**config.mk**
```make
export PLATFORM = ihp-sg13g2
export DESIGN_NAME = tlb_fill_ctl
export DESIGN_NICKNAME = d
export VERILOG_FILES = /design/src/rtl/tlb_pkg.sv /design/src/rtl/tlb_parity_gen.sv /design/src/rtl/tlb_fill_ctl.sv
export SDC_FILE = /design/constraint.sdc
export NUM_CORES = 1
export LEC_CHECK = 0
export BUFFER_PORTS_ARGS = -buffer_cell sg13g2_buf_2
export CORE_MARGIN = 30
export CORE_UTILIZATION = 50
export CTS_BUF_LIST = sg13g2_buf_4 sg13g2_buf_8
export DETAILED_ROUTE_END_ITERATION = 8
export PLACE_DENSITY = 0.89
export SLEW_MARGIN = 25
export SYNTH_ARGS = -nofsm -noshare
export SYNTH_HDL_FRONTEND = slang
export SYNTH_SLANG_ARGS = --single-unit
```
**constraint.sdc**
```tcl
create_clock -name b_clk_l -period 2 [get_ports b_clk_l]
set_input_delay 0.4 -clock b_clk_l [delete_from_list [all_inputs] [get_ports b_clk_l]]
set_output_delay 0.4 -clock b_clk_l [all_outputs]
set_load 0.005 [all_outputs]
```
**src/rtl/tlb_pkg.sv**
```systemverilog
// tlb_pkg: shared op/state encodings and parity helpers for the TLB write path.
package tlb_pkg;
    localparam int NGROUPS_DEF = 2;
    typedef enum logic [1:0] {OP_FILL, OP_TBIS, OP_TBIA, OP_RSVD} op_t;
    typedef enum logic [1:0] {IDLE, LOOKUP, WRITE, SWEEP} state_t;
    function automatic logic tag_parity(input logic valid, input logic [14:0] tag);
        return ~^{valid, tag};
    endfunction
    // data_h holds PTE bits [23:4], so fields are [7:0], [15:8], [19:16] here
    function automatic logic [2:0] data_parity(input logic [19:0] data);
        return {~^data[19:16], ~^data[15:8], ~^data[7:0]};
    endfunction
endpackage

```
**src/rtl/tlb_parity_gen.sv**
```systemverilog
// tlb_parity_gen: odd tag and per-field data parity for the shared group write bus.
module tlb_parity_gen import tlb_pkg::*; (
    input  logic        valid,
    input  logic [14:0] tag,
    input  logic [19:0] data,
    output logic        tag_par,
    output logic [2:0]  data_par
);
    always_comb begin
        tag_par  = tag_parity(valid, tag);
        data_par = data_parity(data);
    end
endmodule

```
**src/rtl/tlb_fill_ctl.sv**
```systemverilog
// tlb_fill_ctl: write-side controller running TLB fill, TBIS and TBIA over the tlbgroup array pair.
module tlb_fill_ctl import tlb_pkg::*; #(
    parameter int NGROUPS    = NGROUPS_DEF,
    parameter int INIT_SWEEP = 1
) (
    input  logic               b_clk_l,
    input  logic               reset_h,
    input  logic               req_valid_h,
    input  logic [1:0]         req_op_h,
    input  logic [14:0]        req_tag_h,
    input  logic [7:0]         req_index_h,
    input  logic [19:0]        req_data_h,
    input  logic [NGROUPS-1:0] grp_hit_h,
    output logic               busy_h,
    output logic               done_h,
    output logic [7:0]         index_h,
    output logic [14:0]        in_tag_h,
    output logic               in_valid_h,
    output logic               tag_par_in_h,
    output logic [19:0]        data_h,
    output logic [2:0]         data_par_in_h,
    output logic [NGROUPS-1:0] write_h
);
    localparam int PW = NGROUPS > 1 ? $clog2(NGROUPS) : 1;
    state_t state;
    op_t op, rop;
    logic lk;
    logic [PW-1:0] ptr, ptr_nxt;
    logic [NGROUPS-1:0] low_hit, fill_wr;
    always_comb begin
        rop     = op_t'(req_op_h);
        low_hit = grp_hit_h & (~grp_hit_h + NGROUPS'(1));
        ptr_nxt = (ptr == PW'(NGROUPS - 1)) ? '0 : ptr + PW'(1);
        fill_wr = |grp_hit_h ? low_hit : NGROUPS'(1) << ptr;
    end
    // lk marks the second lookup cycle, when the groups' hit outputs are valid
    always_ff @(posedge b_clk_l or posedge reset_h) begin
        if (reset_h) begin
            state      <= INIT_SWEEP != 0 ? SWEEP : IDLE;
            busy_h     <= INIT_SWEEP != 0;
            op         <= OP_FILL;
            lk         <= 1'b0;
            ptr        <= '0;
            done_h     <= 1'b0;
            write_h    <= '0;
            index_h    <= '0;
            in_tag_h   <= '0;
            in_valid_h <= 1'b0;
            data_h     <= '0;
        end else begin
            done_h     <= 1'b0;
            write_h    <= '0;
            in_valid_h <= 1'b0;
            case (state)
                IDLE: if (req_valid_h) begin
                    op       <= rop;
                    busy_h   <= 1'b1;
                    lk       <= 1'b0;
                    index_h  <= rop == OP_TBIA ? '0 : req_index_h;
                    in_tag_h <= req_op_h[1] ? '0 : req_tag_h;
                    data_h   <= rop == OP_FILL ? req_data_h : '0;
                    write_h  <= {NGROUPS{rop == OP_TBIA}};
                    done_h   <= rop == OP_RSVD;
                    state    <= req_op_h[1] ? (req_op_h[0] ? WRITE : SWEEP) : LOOKUP;
                end
                LOOKUP: begin
                    lk <= 1'b1;
                    if (lk) begin
                        state      <= WRITE;
                        done_h     <= 1'b1;
                        in_valid_h <= op == OP_FILL;
                        write_h    <= op == OP_FILL ? fill_wr : grp_hit_h;
                        if (op == OP_FILL && !(|grp_hit_h)) ptr <= ptr_nxt;
                    end
                end
                WRITE: begin
                    state  <= IDLE;
                    busy_h <= 1'b0;
                end
                SWEEP: begin
                    // write_h low here only for the post-reset start cycle
                    if (write_h[0] && index_h == 8'hff) begin
                        state   <= IDLE;
                        busy_h  <= 1'b0;
                        index_h <= '0;
                    end else begin
                        write_h <= '1;
                        index_h <= index_h + {7'd0, write_h[0]};
                        done_h  <= write_h[0] && index_h == 8'hfe;
                    end
                end
            endcase
        end
    end
    tlb_parity_gen u_par (
        .valid   (in_valid_h),
        .tag     (in_tag_h),
        .data    (data_h),
        .tag_par (tag_par_in_h),
        .data_par(data_par_in_h)
    );
endmodule

```
==> results.sh, run 1 <==
export IMPL_hold_depth=2
export IMPL_intPower_uw=3130
export IMPL_row_count=26
export IMPL_grt_setup_unrepaired="no"
export IMPL_clkPwrFrac_pct=8.9
export IMPL_place_gp_congestion=0.560
export IMPL_outcome="finished, final reports clean"
export IMPL_cap_violations=0
export IMPL_vias=2446
export IMPL_io_buffer_count=101
export IMPL_final_common_cell="buf_2"
export IMPL_syn_avg_cell_area_um2=16.6
export IMPL_crit_type="register to primary output"
export IMPL_synth_seq_cells=54
export IMPL_relSlewSlack_pct=89.5
export IMPL_cts_max_level=3
export IMPL_drt_iter0_markers=139
export IMPL_grt_pass1_wl_mm=17.1
export IMPL_viasPerCell=5.77
export IMPL_hold_viol=0
export IMPL_comb_power_share_pct=37.9
export IMPL_cts_inserted_buffers=9
export IMPL_synth_cells=297
export IMPL_ys_seq_area_share_pct=53.6
export IMPL_crit_path_start_kind="register"
export IMPL_grt_pass1_vias=2363
export IMPL_crit_required_ns=1.60
export IMPL_fin_area_um2=6090
export IMPL_cpMostUsedCell="xnor2_1"
export IMPL_mostFrequentLayoutCells="buf_2, dfrbpq_1, o21ai_1"
export IMPL_detail_route_wl_per_cell_um=27.4
export IMPL_syn_nets=347
export IMPL_grt_overflow=0
export IMPL_ctsLongestPathBuffers=2
export IMPL_areaGrowthSynthToFinish_pct=23.5
export IMPL_fin_tns_setup_ns=0
export IMPL_setup_viol_count_final=0
export IMPL_ys_types=25
export IMPL_taps=0
export IMPL_cts_clk_slew_worst_paths_ns=0.05
export IMPL_diodes=0
export IMPL_nNetsFinal=474
export IMPL_place_area_um2=5950
export IMPL_cpMaxStageDelayCell="dfrbpq_1"
export IMPL_cts_hold_buf=0
export IMPL_power_share_sequential_pct=53.2
export IMPL_slowest_delay_ns=0.22
export IMPL_wirelength_mm=11.6
export IMPL_track_usage_pct=6.06
export IMPL_grt_max_degree=9
export IMPL_crit_buf_inv=1
export IMPL_clock_latency_ns=0.23
export IMPL_leakagePower_uw=0.262
export IMPL_antenna_left=0
export IMPL_clock_skew_ns=0.00483
export IMPL_finalMaxSlewViolations=0
export IMPL_cts_sinks=54
export IMPL_crit_arrival_ns=1.04
export IMPL_drv_fanout=0
export IMPL_post_route_period_util_pct=72.2
export IMPL_io_pins=102
export IMPL_vdd_ir_drop_max_mv=11.9
export IMPL_die_h_um=159
export IMPL_cts_tree="built"
export IMPL_hpwl_mm=9.79
export IMPL_ctsResizeCount=0
export IMPL_drive_gt1_share_pct=26.2
export IMPL_end_kind="primary output"
export IMPL_crit_fanout=3
export IMPL_tightestPinTransition_ns=0.263
export IMPL_chipWidth_um=159
export IMPL_ys_warn_count=1
export IMPL_p_sw_share_pct=28.7
export IMPL_core_area_um2=9720
export IMPL_route_detailed_drc=0
export IMPL_cts_setup_buffers=0
export IMPL_syn_area_um2=4930
export IMPL_cts_root_buffer_cell="buf_4"
export IMPL_drtPass1Iterations=4
export IMPL_min_period_ns=1.44
export IMPL_min_path_type="register to register"
export IMPL_path_depth=5
export IMPL_power_density_nw_per_um2=721
export IMPL_dieArea_um2=25400
export IMPL_crit_chain="xor2_1 > xnor2_1 > xnor2_1 > xnor2_1 > buf_2"
export IMPL_start_util_pct=50.8
export IMPL_reg2reg_depth=5
export IMPL_p_sw_uw=1260
export IMPL_antenna_found_initial=0
export IMPL_cp_top_family="XOR/XNOR gates"
export IMPL_fmax_mhz=692
-- registers in the layout (all words and copies together), names as in the netlist --
signal / count
data_h: 20
in_tag_h: 15
index_h: 8
op: 2
state: 2
write_h: 2
busy_h: 1
done_h: 1
in_valid_h: 1
lk: 1
ptr: 1
-- power groups by stage --
stage / sequential (uW) / clock, uW / combinational (uW)
after floorplan: 2320 / 0 / 934
after global placement: 2330 / 0 / 1660
after detailed placement: 2360 / 0 / 1710
after CTS: 2340 / 401 / 1710
after global routing: 2370 / 428 / 1860
final: 2340 / 389 / 1670
-- routing by layer --
layer / track usage, % / wire [um] / up-vias
Metal5: 0 / 0 / -
Metal4: 0.122 / 325 / 0
Metal1: - / - / 1281
Metal3: 8.73 / 4760 / 55
Metal2: 16.3 / 6510 / 1110
-- final timing paths --
check                             from      endpoint  slack [ns]
setup / recovery           in_tag_h[5]  tag_par_in_h        0.56
hold / removal             in_tag_h[9]   in_tag_h[9]        0.30
setup reg to reg              state[1]   in_tag_h[6]        0.75
hold reg to reg            in_tag_h[9]   in_tag_h[9]        0.30
max in group asynchronous      reset_h     data_h[0]        1.03
min in group asynchronous      reset_h   in_tag_h[9]        0.47
-- Yosys cell counts, drive strengths merged --
cell type | n | share of area (%)
a21o | 5 | 1.3
a21oi | 9 | 1.7
a221oi | 2 | 0.59
a22oi | 4 | 0.88
and2 | 2 | 0.37
and3 | 3 | 0.77
buf | 16 | 2.5
dfrbpq | 54 | 54
inv | 27 | 3.0
mux2 | 2 | 0.74
nand2 | 25 | 3.7
nand2b | 17 | 3.1
nand3 | 27 | 5.0
nand3b | 1 | 0.26
nand4 | 3 | 0.66
nor2 | 11 | 1.6
nor2b | 4 | 0.74
nor3 | 6 | 1.1
nor4 | 2 | 0.66
o21ai | 42 | 7.7
or2 | 2 | 0.37
xnor2 | 31 | 9.1
xor2 | 2 | 0.59
-- logic make-up after synthesis --
logic type             share of synthesized area (%)
AND/OR/NAND/NOR                                 18.3
AO/OA/AOI/OAI                                   12.1
flip-flops                                      53.6
buffers and inverters                           5.48
XOR/XNOR                                        9.71
multiplexers                                   0.736
-- layout make-up --
| cell class | count | area, um^2 |
|---|---|---|
| clock inverter | 2 | 10.9 |
| timing repair buffer | 132 | 1140 |
| multi-input combinational | 200 | 2020 |
| sequential | 54 | 2650 |
| clock buffer | 9 | 131 |
| fill | 505 | 3630 |
| inverter | 27 | 147 |
-- through the flow --
stage	hold slack [ns]	total power, uW	utilization, %	std cells	setup slack, ns
floorplan	0.271	3250	-	297	0.446
global placement	0.284	3990	61.2	413	0.697
detailed placement	0.288	4060	61.2	413	0.611
CTS	0.303	4450	62.7	424	0.538
global route	0.305	4660	62.7	424	0.436
finish	0.305	4390	62.7	424	0.555
-- worst reg2reg max path: cells and delay by family, from the launching register on --
kind / cells / stage delay (ns)
buf+inv: 3 / 0.49
flops: 1 / 0.26
compound gates: 1 / 0.12
simple gates: 1 / 0.25
Note: power is estimated with default switching activity, not from simulation.
==> run 2: changes to the inputs <==
Clock period 2 ns to 1.4 ns, I/O delays scaled along.
==> results.sh, run 2 (synthesis results as in run 1) <==
export IMPL_drv_fanout=0
export IMPL_cp_top_family="XOR/XNOR gates"
export IMPL_crit_buf_inv=1
export IMPL_cpMaxStageDelayCell="dfrbpq_2"
export IMPL_detail_route_wl_per_cell_um=27.0
export IMPL_fin_tns_setup_ns=0
export IMPL_drtPass1Iterations=4
export IMPL_top_regs="data_h (20), in_tag_h (15), index_h (8)"
export IMPL_antenna_found_initial=0
export IMPL_drive_gt1_share_pct=27.8
export IMPL_vias=2433
export IMPL_r2r_end="index_h[7]"
export IMPL_grt_max_degree=9
export IMPL_crit_path_start_kind="register"
export IMPL_vdd_ir_drop_max_mv=9.61
export IMPL_row_count=26
export IMPL_cts_sinks=54
export IMPL_leakagePower_uw=0.261
export IMPL_grt_overflow=0
export IMPL_io_pins=102
export IMPL_route_detailed_drc=0
export IMPL_power_share_sequential_pct=53.0
export IMPL_r2r_start="index_h[1]"
export IMPL_crit_type="register to primary output"
export IMPL_crit_required_ns=1.12
export IMPL_end_kind="primary output"
export IMPL_cts_root_buffer_cell="buf_4"
export IMPL_power_density_nw_per_um2=1030
export IMPL_fin_cells=428
export IMPL_viasPerCell=5.68
export IMPL_slowest_delay_ns=0.20
export IMPL_final_common_cell="buf_2"
export IMPL_grt_pass1_wl_mm=17.1
export IMPL_io_buffer_count=101
export IMPL_cts_max_level=3
export IMPL_antenna_left=0
export IMPL_die_h_um=159
export IMPL_intPower_uw=4490
export IMPL_clock_skew_ns=0.00640
export IMPL_grt_setup_unrepaired="no"
export IMPL_cts_setup_buffers=0
export IMPL_hold_depth=3
export IMPL_largest_register="data_h"
export IMPL_finalMaxSlewViolations=0
export IMPL_hold_viol=0
export IMPL_fmax_mhz=765
export IMPL_fin_util_pct=63.1
export IMPL_grt_pass1_vias=2439
export IMPL_comb_power_share_pct=38.2
export IMPL_taps=0
export IMPL_setup_slack_ns=0.0924
export IMPL_cap_violations=0
export IMPL_min_path_type="primary input to register"
export IMPL_chipWidth_um=159
export IMPL_cpMostUsedCell="xnor2_1"
export IMPL_post_route_period_util_pct=93.4
export IMPL_areaGrowthSynthToFinish_pct=24.4
export IMPL_core_area_um2=9720
export IMPL_dp_cells=417
export IMPL_cts_inserted_buffers=9
export IMPL_crit_arrival_ns=1.03
export IMPL_clkPwrFrac_pct=8.9
export IMPL_hpwl_mm=9.75
export IMPL_clock_latency_ns=0.23
export IMPL_setup_viol_count_final=0
export IMPL_diodes=0
export IMPL_cts_tree="built"
export IMPL_crit_fanout=3
export IMPL_dieArea_um2=25400
export IMPL_ctsLongestPathBuffers=2
export IMPL_crit_chain="xor2_1 > xnor2_1 > xnor2_1 > xnor2_1 > buf_2"
export IMPL_reg2reg_depth=4
export IMPL_cts_clk_slew_worst_paths_ns=0.05
export IMPL_track_usage_pct=6.08
export IMPL_worstHoldStart="req_data_h[15]"
export IMPL_min_period_ns=1.31
export IMPL_place_ws_ns=0.245
export IMPL_wirelength_mm=11.6
export IMPL_start_util_pct=50.8
export IMPL_p_sw_uw=1830
export IMPL_hold_ws_ns=0.205
export IMPL_nNetsFinal=478
export IMPL_place_gp_congestion=0.557
export IMPL_tightestPinTransition_ns=0.257
export IMPL_outcome="finished, final reports clean"
export IMPL_drt_iter0_markers=127
export IMPL_relSlewSlack_pct=89.8
export IMPL_r2r_slack_ns=0.24
export IMPL_mostFrequentLayoutCells="buf_2, dfrbpq_1, o21ai_1"
export IMPL_p_sw_share_pct=28.9
export IMPL_holdPathEnd="data_h[15]"
export IMPL_largest_register_ffs=20
[run 2: routing by layer]
metal / GRT usage [%] / wire length (um)
Metal5: 0 / 0
Metal4: 0 / 201
Metal3: 8.73 / 4640
Metal2: 16.5 / 6720
[run 2: power by group through the flow]
stage | sequential, uW | clock (uW) | combinational [uW]
after floorplan | 3300 | 0 | 1340
after global placement | 3340 | 0 | 2370
after detailed placement | 3370 | 0 | 2450
after CTS | 3340 | 579 | 2460
after global routing | 3400 | 634 | 2680
final | 3340 | 560 | 2410
[run 2: final cells by class]
cell class                 count  area (um^2)
clock buffer                   9          131
clock inverter                 2         10.9
fill                         501         3580
inverter                      27          149
multi-input combinational    200         2020
sequential                    54         2650
timing repair buffer         136         1180
[run 2: stage by stage]
step	cell area (um^2)	power [uW]
floorplan	4940	4640
global placement	5990	5710
detailed placement	5990	5820
CTS	6130	6380
global route	6140	6700
finish	6140	6310
[run 2: worst register-to-register path, stage delays in order, from the launching register on]
cell,delay [ns]
dfrbpq_1,0.25
nand3_1,0.26
nor4_2,0.28
nand2_1,0.10
a221oi_1,0.13
[run 2: how the worst max path moves through the flow]
stage / depth (start not counted) / to / slack [ns] / startpoint
2_1_floorplan: 4 / index_h[7] / 0.42 / index_h[1]
3_3_place_gp: 6 / data_h[5] / 0.28 / req_valid_h
3_5_place_dp: 6 / data_h[4] / 0.24 / req_valid_h
4_1_cts: 5 / tag_par_in_h / 0.03 / in_tag_h[0]
5_1_grt: 5 / tag_par_in_h / 0.002 / in_tag_h[3]
6_report: 5 / tag_par_in_h / 0.09 / in_tag_h[9]
[run 2: repair_timing]
action / 4_1_cts / 5_1_grt
setup endpoints to repair: 0 / 1
hold buffers: 0 / 0
resized for setup: 0 / 3
==> run 3: changes to the inputs <==
Settings changed: BUFFER_PORTS_ARGS -buffer_cell sg13g2_buf_2 to default, DONT_BUFFER_PORTS from default to 1, PLACE_DENSITY 0.89 to 0.77.
==> results.sh, run 3 (synthesis results as in run 1) <==
export IMPL_row_count=26
export IMPL_detail_route_wl_per_cell_um=33.6
export IMPL_top_regs="data_h (20), in_tag_h (15), index_h (8)"
export IMPL_slowest_delay_ns=0.24
export IMPL_drv_fanout=0
export IMPL_chipWidth_um=159
export IMPL_p_sw_uw=1680
export IMPL_die_h_um=159
export IMPL_route_detailed_drc=0
export IMPL_crit_fanout=3
export IMPL_drt_iter0_markers=130
export IMPL_largest_register_ffs=20
export IMPL_crit_chain="xor2_1 > xnor2_1 > xnor2_1 > xnor2_1"
export IMPL_cpMaxStageDelayCell="dfrbpq_1"
export IMPL_fin_cells=327
export IMPL_core_area_um2=9720
export IMPL_r2r_start="index_h[1]"
export IMPL_grt_max_degree=21
export IMPL_antenna_found_initial=0
export IMPL_largest_register="data_h"
export IMPL_cts_inserted_buffers=9
export IMPL_grt_setup_unrepaired="no"
export IMPL_end_kind="primary output"
export IMPL_io_buffer_count=0
export IMPL_diodes=0
export IMPL_ctsResizeCount=0
export IMPL_cts_setup_buffers=0
export IMPL_grt_pass1_vias=2083
export IMPL_vdd_ir_drop_max_mv=7.28
export IMPL_power_share_sequential_pct=61.0
export IMPL_leakagePower_uw=0.306
export IMPL_taps=0
export IMPL_crit_buf_inv=0
export IMPL_reg2reg_depth=4
export IMPL_min_path_type="primary input to register"
export IMPL_fin_tns_setup_ns=0
export IMPL_dieArea_um2=25400
export IMPL_mostFrequentLayoutCells="dfrbpq_1, o21ai_1, buf_1"
export IMPL_start_util_pct=50.8
export IMPL_outcome="finished, final reports clean"
export IMPL_clkPwrFrac_pct=10.0
export IMPL_crit_type="register to primary output"
export IMPL_cts_sinks=54
export IMPL_power_density_nw_per_um2=1090
export IMPL_drive_gt1_share_pct=4.28
export IMPL_vias=2081
export IMPL_final_common_cell="dfrbpq_1"
export IMPL_min_period_ns=1.27
export IMPL_relSlewSlack_pct=88.4
export IMPL_cts_hold_buf=0
export IMPL_post_route_period_util_pct=90.6
export IMPL_fin_area_um2=5220
export IMPL_hold_ws_ns=0.143
export IMPL_tightestPinTransition_ns=0.290
export IMPL_worstHoldStart="req_data_h[2]"
export IMPL_nNetsFinal=377
export IMPL_comb_power_share_pct=29.1
export IMPL_grt_pass1_wl_mm=16.3
export IMPL_fin_util_pct=53.8
export IMPL_wirelength_mm=11.0
export IMPL_clock_latency_ns=0.24
export IMPL_setup_viol_count_final=0
export IMPL_cts_clk_slew_worst_paths_ns=0.05
export IMPL_place_gp_congestion=0.551
export IMPL_grt_overflow=0
export IMPL_dp_cells=316
export IMPL_viasPerCell=6.36
export IMPL_finalMaxSlewViolations=0
export IMPL_r2r_end="index_h[7]"
export IMPL_areaGrowthSynthToFinish_pct=5.88
export IMPL_fill_cells=526
export IMPL_cts_root_buffer_cell="buf_4"
export IMPL_track_usage_pct=5.86
export IMPL_holdPathEnd="data_h[2]"
export IMPL_startpoint="in_tag_h[5]"
export IMPL_intPower_uw=4010
export IMPL_cts_max_level=3
export IMPL_hpwl_mm=9.09
export IMPL_antenna_left=0
export IMPL_crit_arrival_ns=0.99
export IMPL_cts_tree="built"
export IMPL_cap_violations=0
export IMPL_clock_skew_ns=0.00567
export IMPL_crit_required_ns=1.12
export IMPL_fmax_mhz=788
export IMPL_drtPass1Iterations=4
export IMPL_hold_depth=2
export IMPL_r2r_slack_ns=0.22
export IMPL_cpMostUsedCell="xnor2_1"
export IMPL_crit_path_start_kind="register"
export IMPL_p_sw_share_pct=29.5
export IMPL_io_pins=102
export IMPL_hold_viol=0
export IMPL_ctsLongestPathBuffers=2
export IMPL_cp_top_family="XOR/XNOR gates"
export IMPL_place_area_um2=5080
==> run 3: cell count changes in the layout (fill, tap and decap cells not counted) <==
cell	before	now
buf_2	105	1
buf_4	9	11
dfrbpq_2	3	0
buf_1	31	32
dfrbpq_1	51	54
==> run 3: cell type report <==
| class | count | area [um^2] | share of cell area [%] |
|---|---|---|---|
| multi-input cells | 200 | 2020 | 38.6 |
| inverters | 27 | 149 | 2.85 |
| clock buffers | 9 | 131 | 2.50 |
| flip-flops and latches | 54 | 2650 | 50.6 |
| repair buffers | 35 | 270 | 5.18 |
| clock inverters | 2 | 10.9 | 0.208 |
==> run 3: power groups by stage <==
stage | registers, uW | logic (uW) | clock network [uW]
after floorplan | 3300 | 1340 | 0
after global placement | 3510 | 1620 | 0
after detailed placement | 3530 | 1670 | 0
after CTS | 3500 | 1680 | 582
after global routing | 3550 | 1860 | 634
final | 3470 | 1650 | 568
==> run 3: metal layers <==
metal   share of wire [%]  vias to the layer above  wire length (um)  global-route usage [%]
Metal1                  -                     1092                 -                       -
Metal2                 56                      945              6180                    15.5
Metal3                 43                       44              4670                    8.73
Metal4                1.2                        0               131                       0
Metal5                  0                        -                 0                       0
==> run 3: worst reg2reg max path: cells and delay by family (launching register included) <==
kind	cells	stage delay (ns)
AND/OR/NAND/NOR	3	0.65
flip-flops	1	0.26
AO/OA/AOI/OAI	1	0.13
==> run 3: worst max-delay path by stage <==
stage,end,slack [ns],cells past startpoint
2_1_floorplan,index_h[7],0.42,4
3_3_place_gp,index_h[7],0.28,4
3_5_place_dp,index_h[7],0.25,4
4_1_cts,tag_par_in_h,0.08,4
5_1_grt,tag_par_in_h,0.03,4
6_report,tag_par_in_h,0.13,4
==> run 3: per-stage QoR <==
stage	power [uW]	setup slack, ns
after detailed placement	5200	0.252
final	5690	0.132
after global placement	5130	0.277
after CTS	5760	0.0818
after global routing	6040	0.0282
after floorplan	4640	0.422
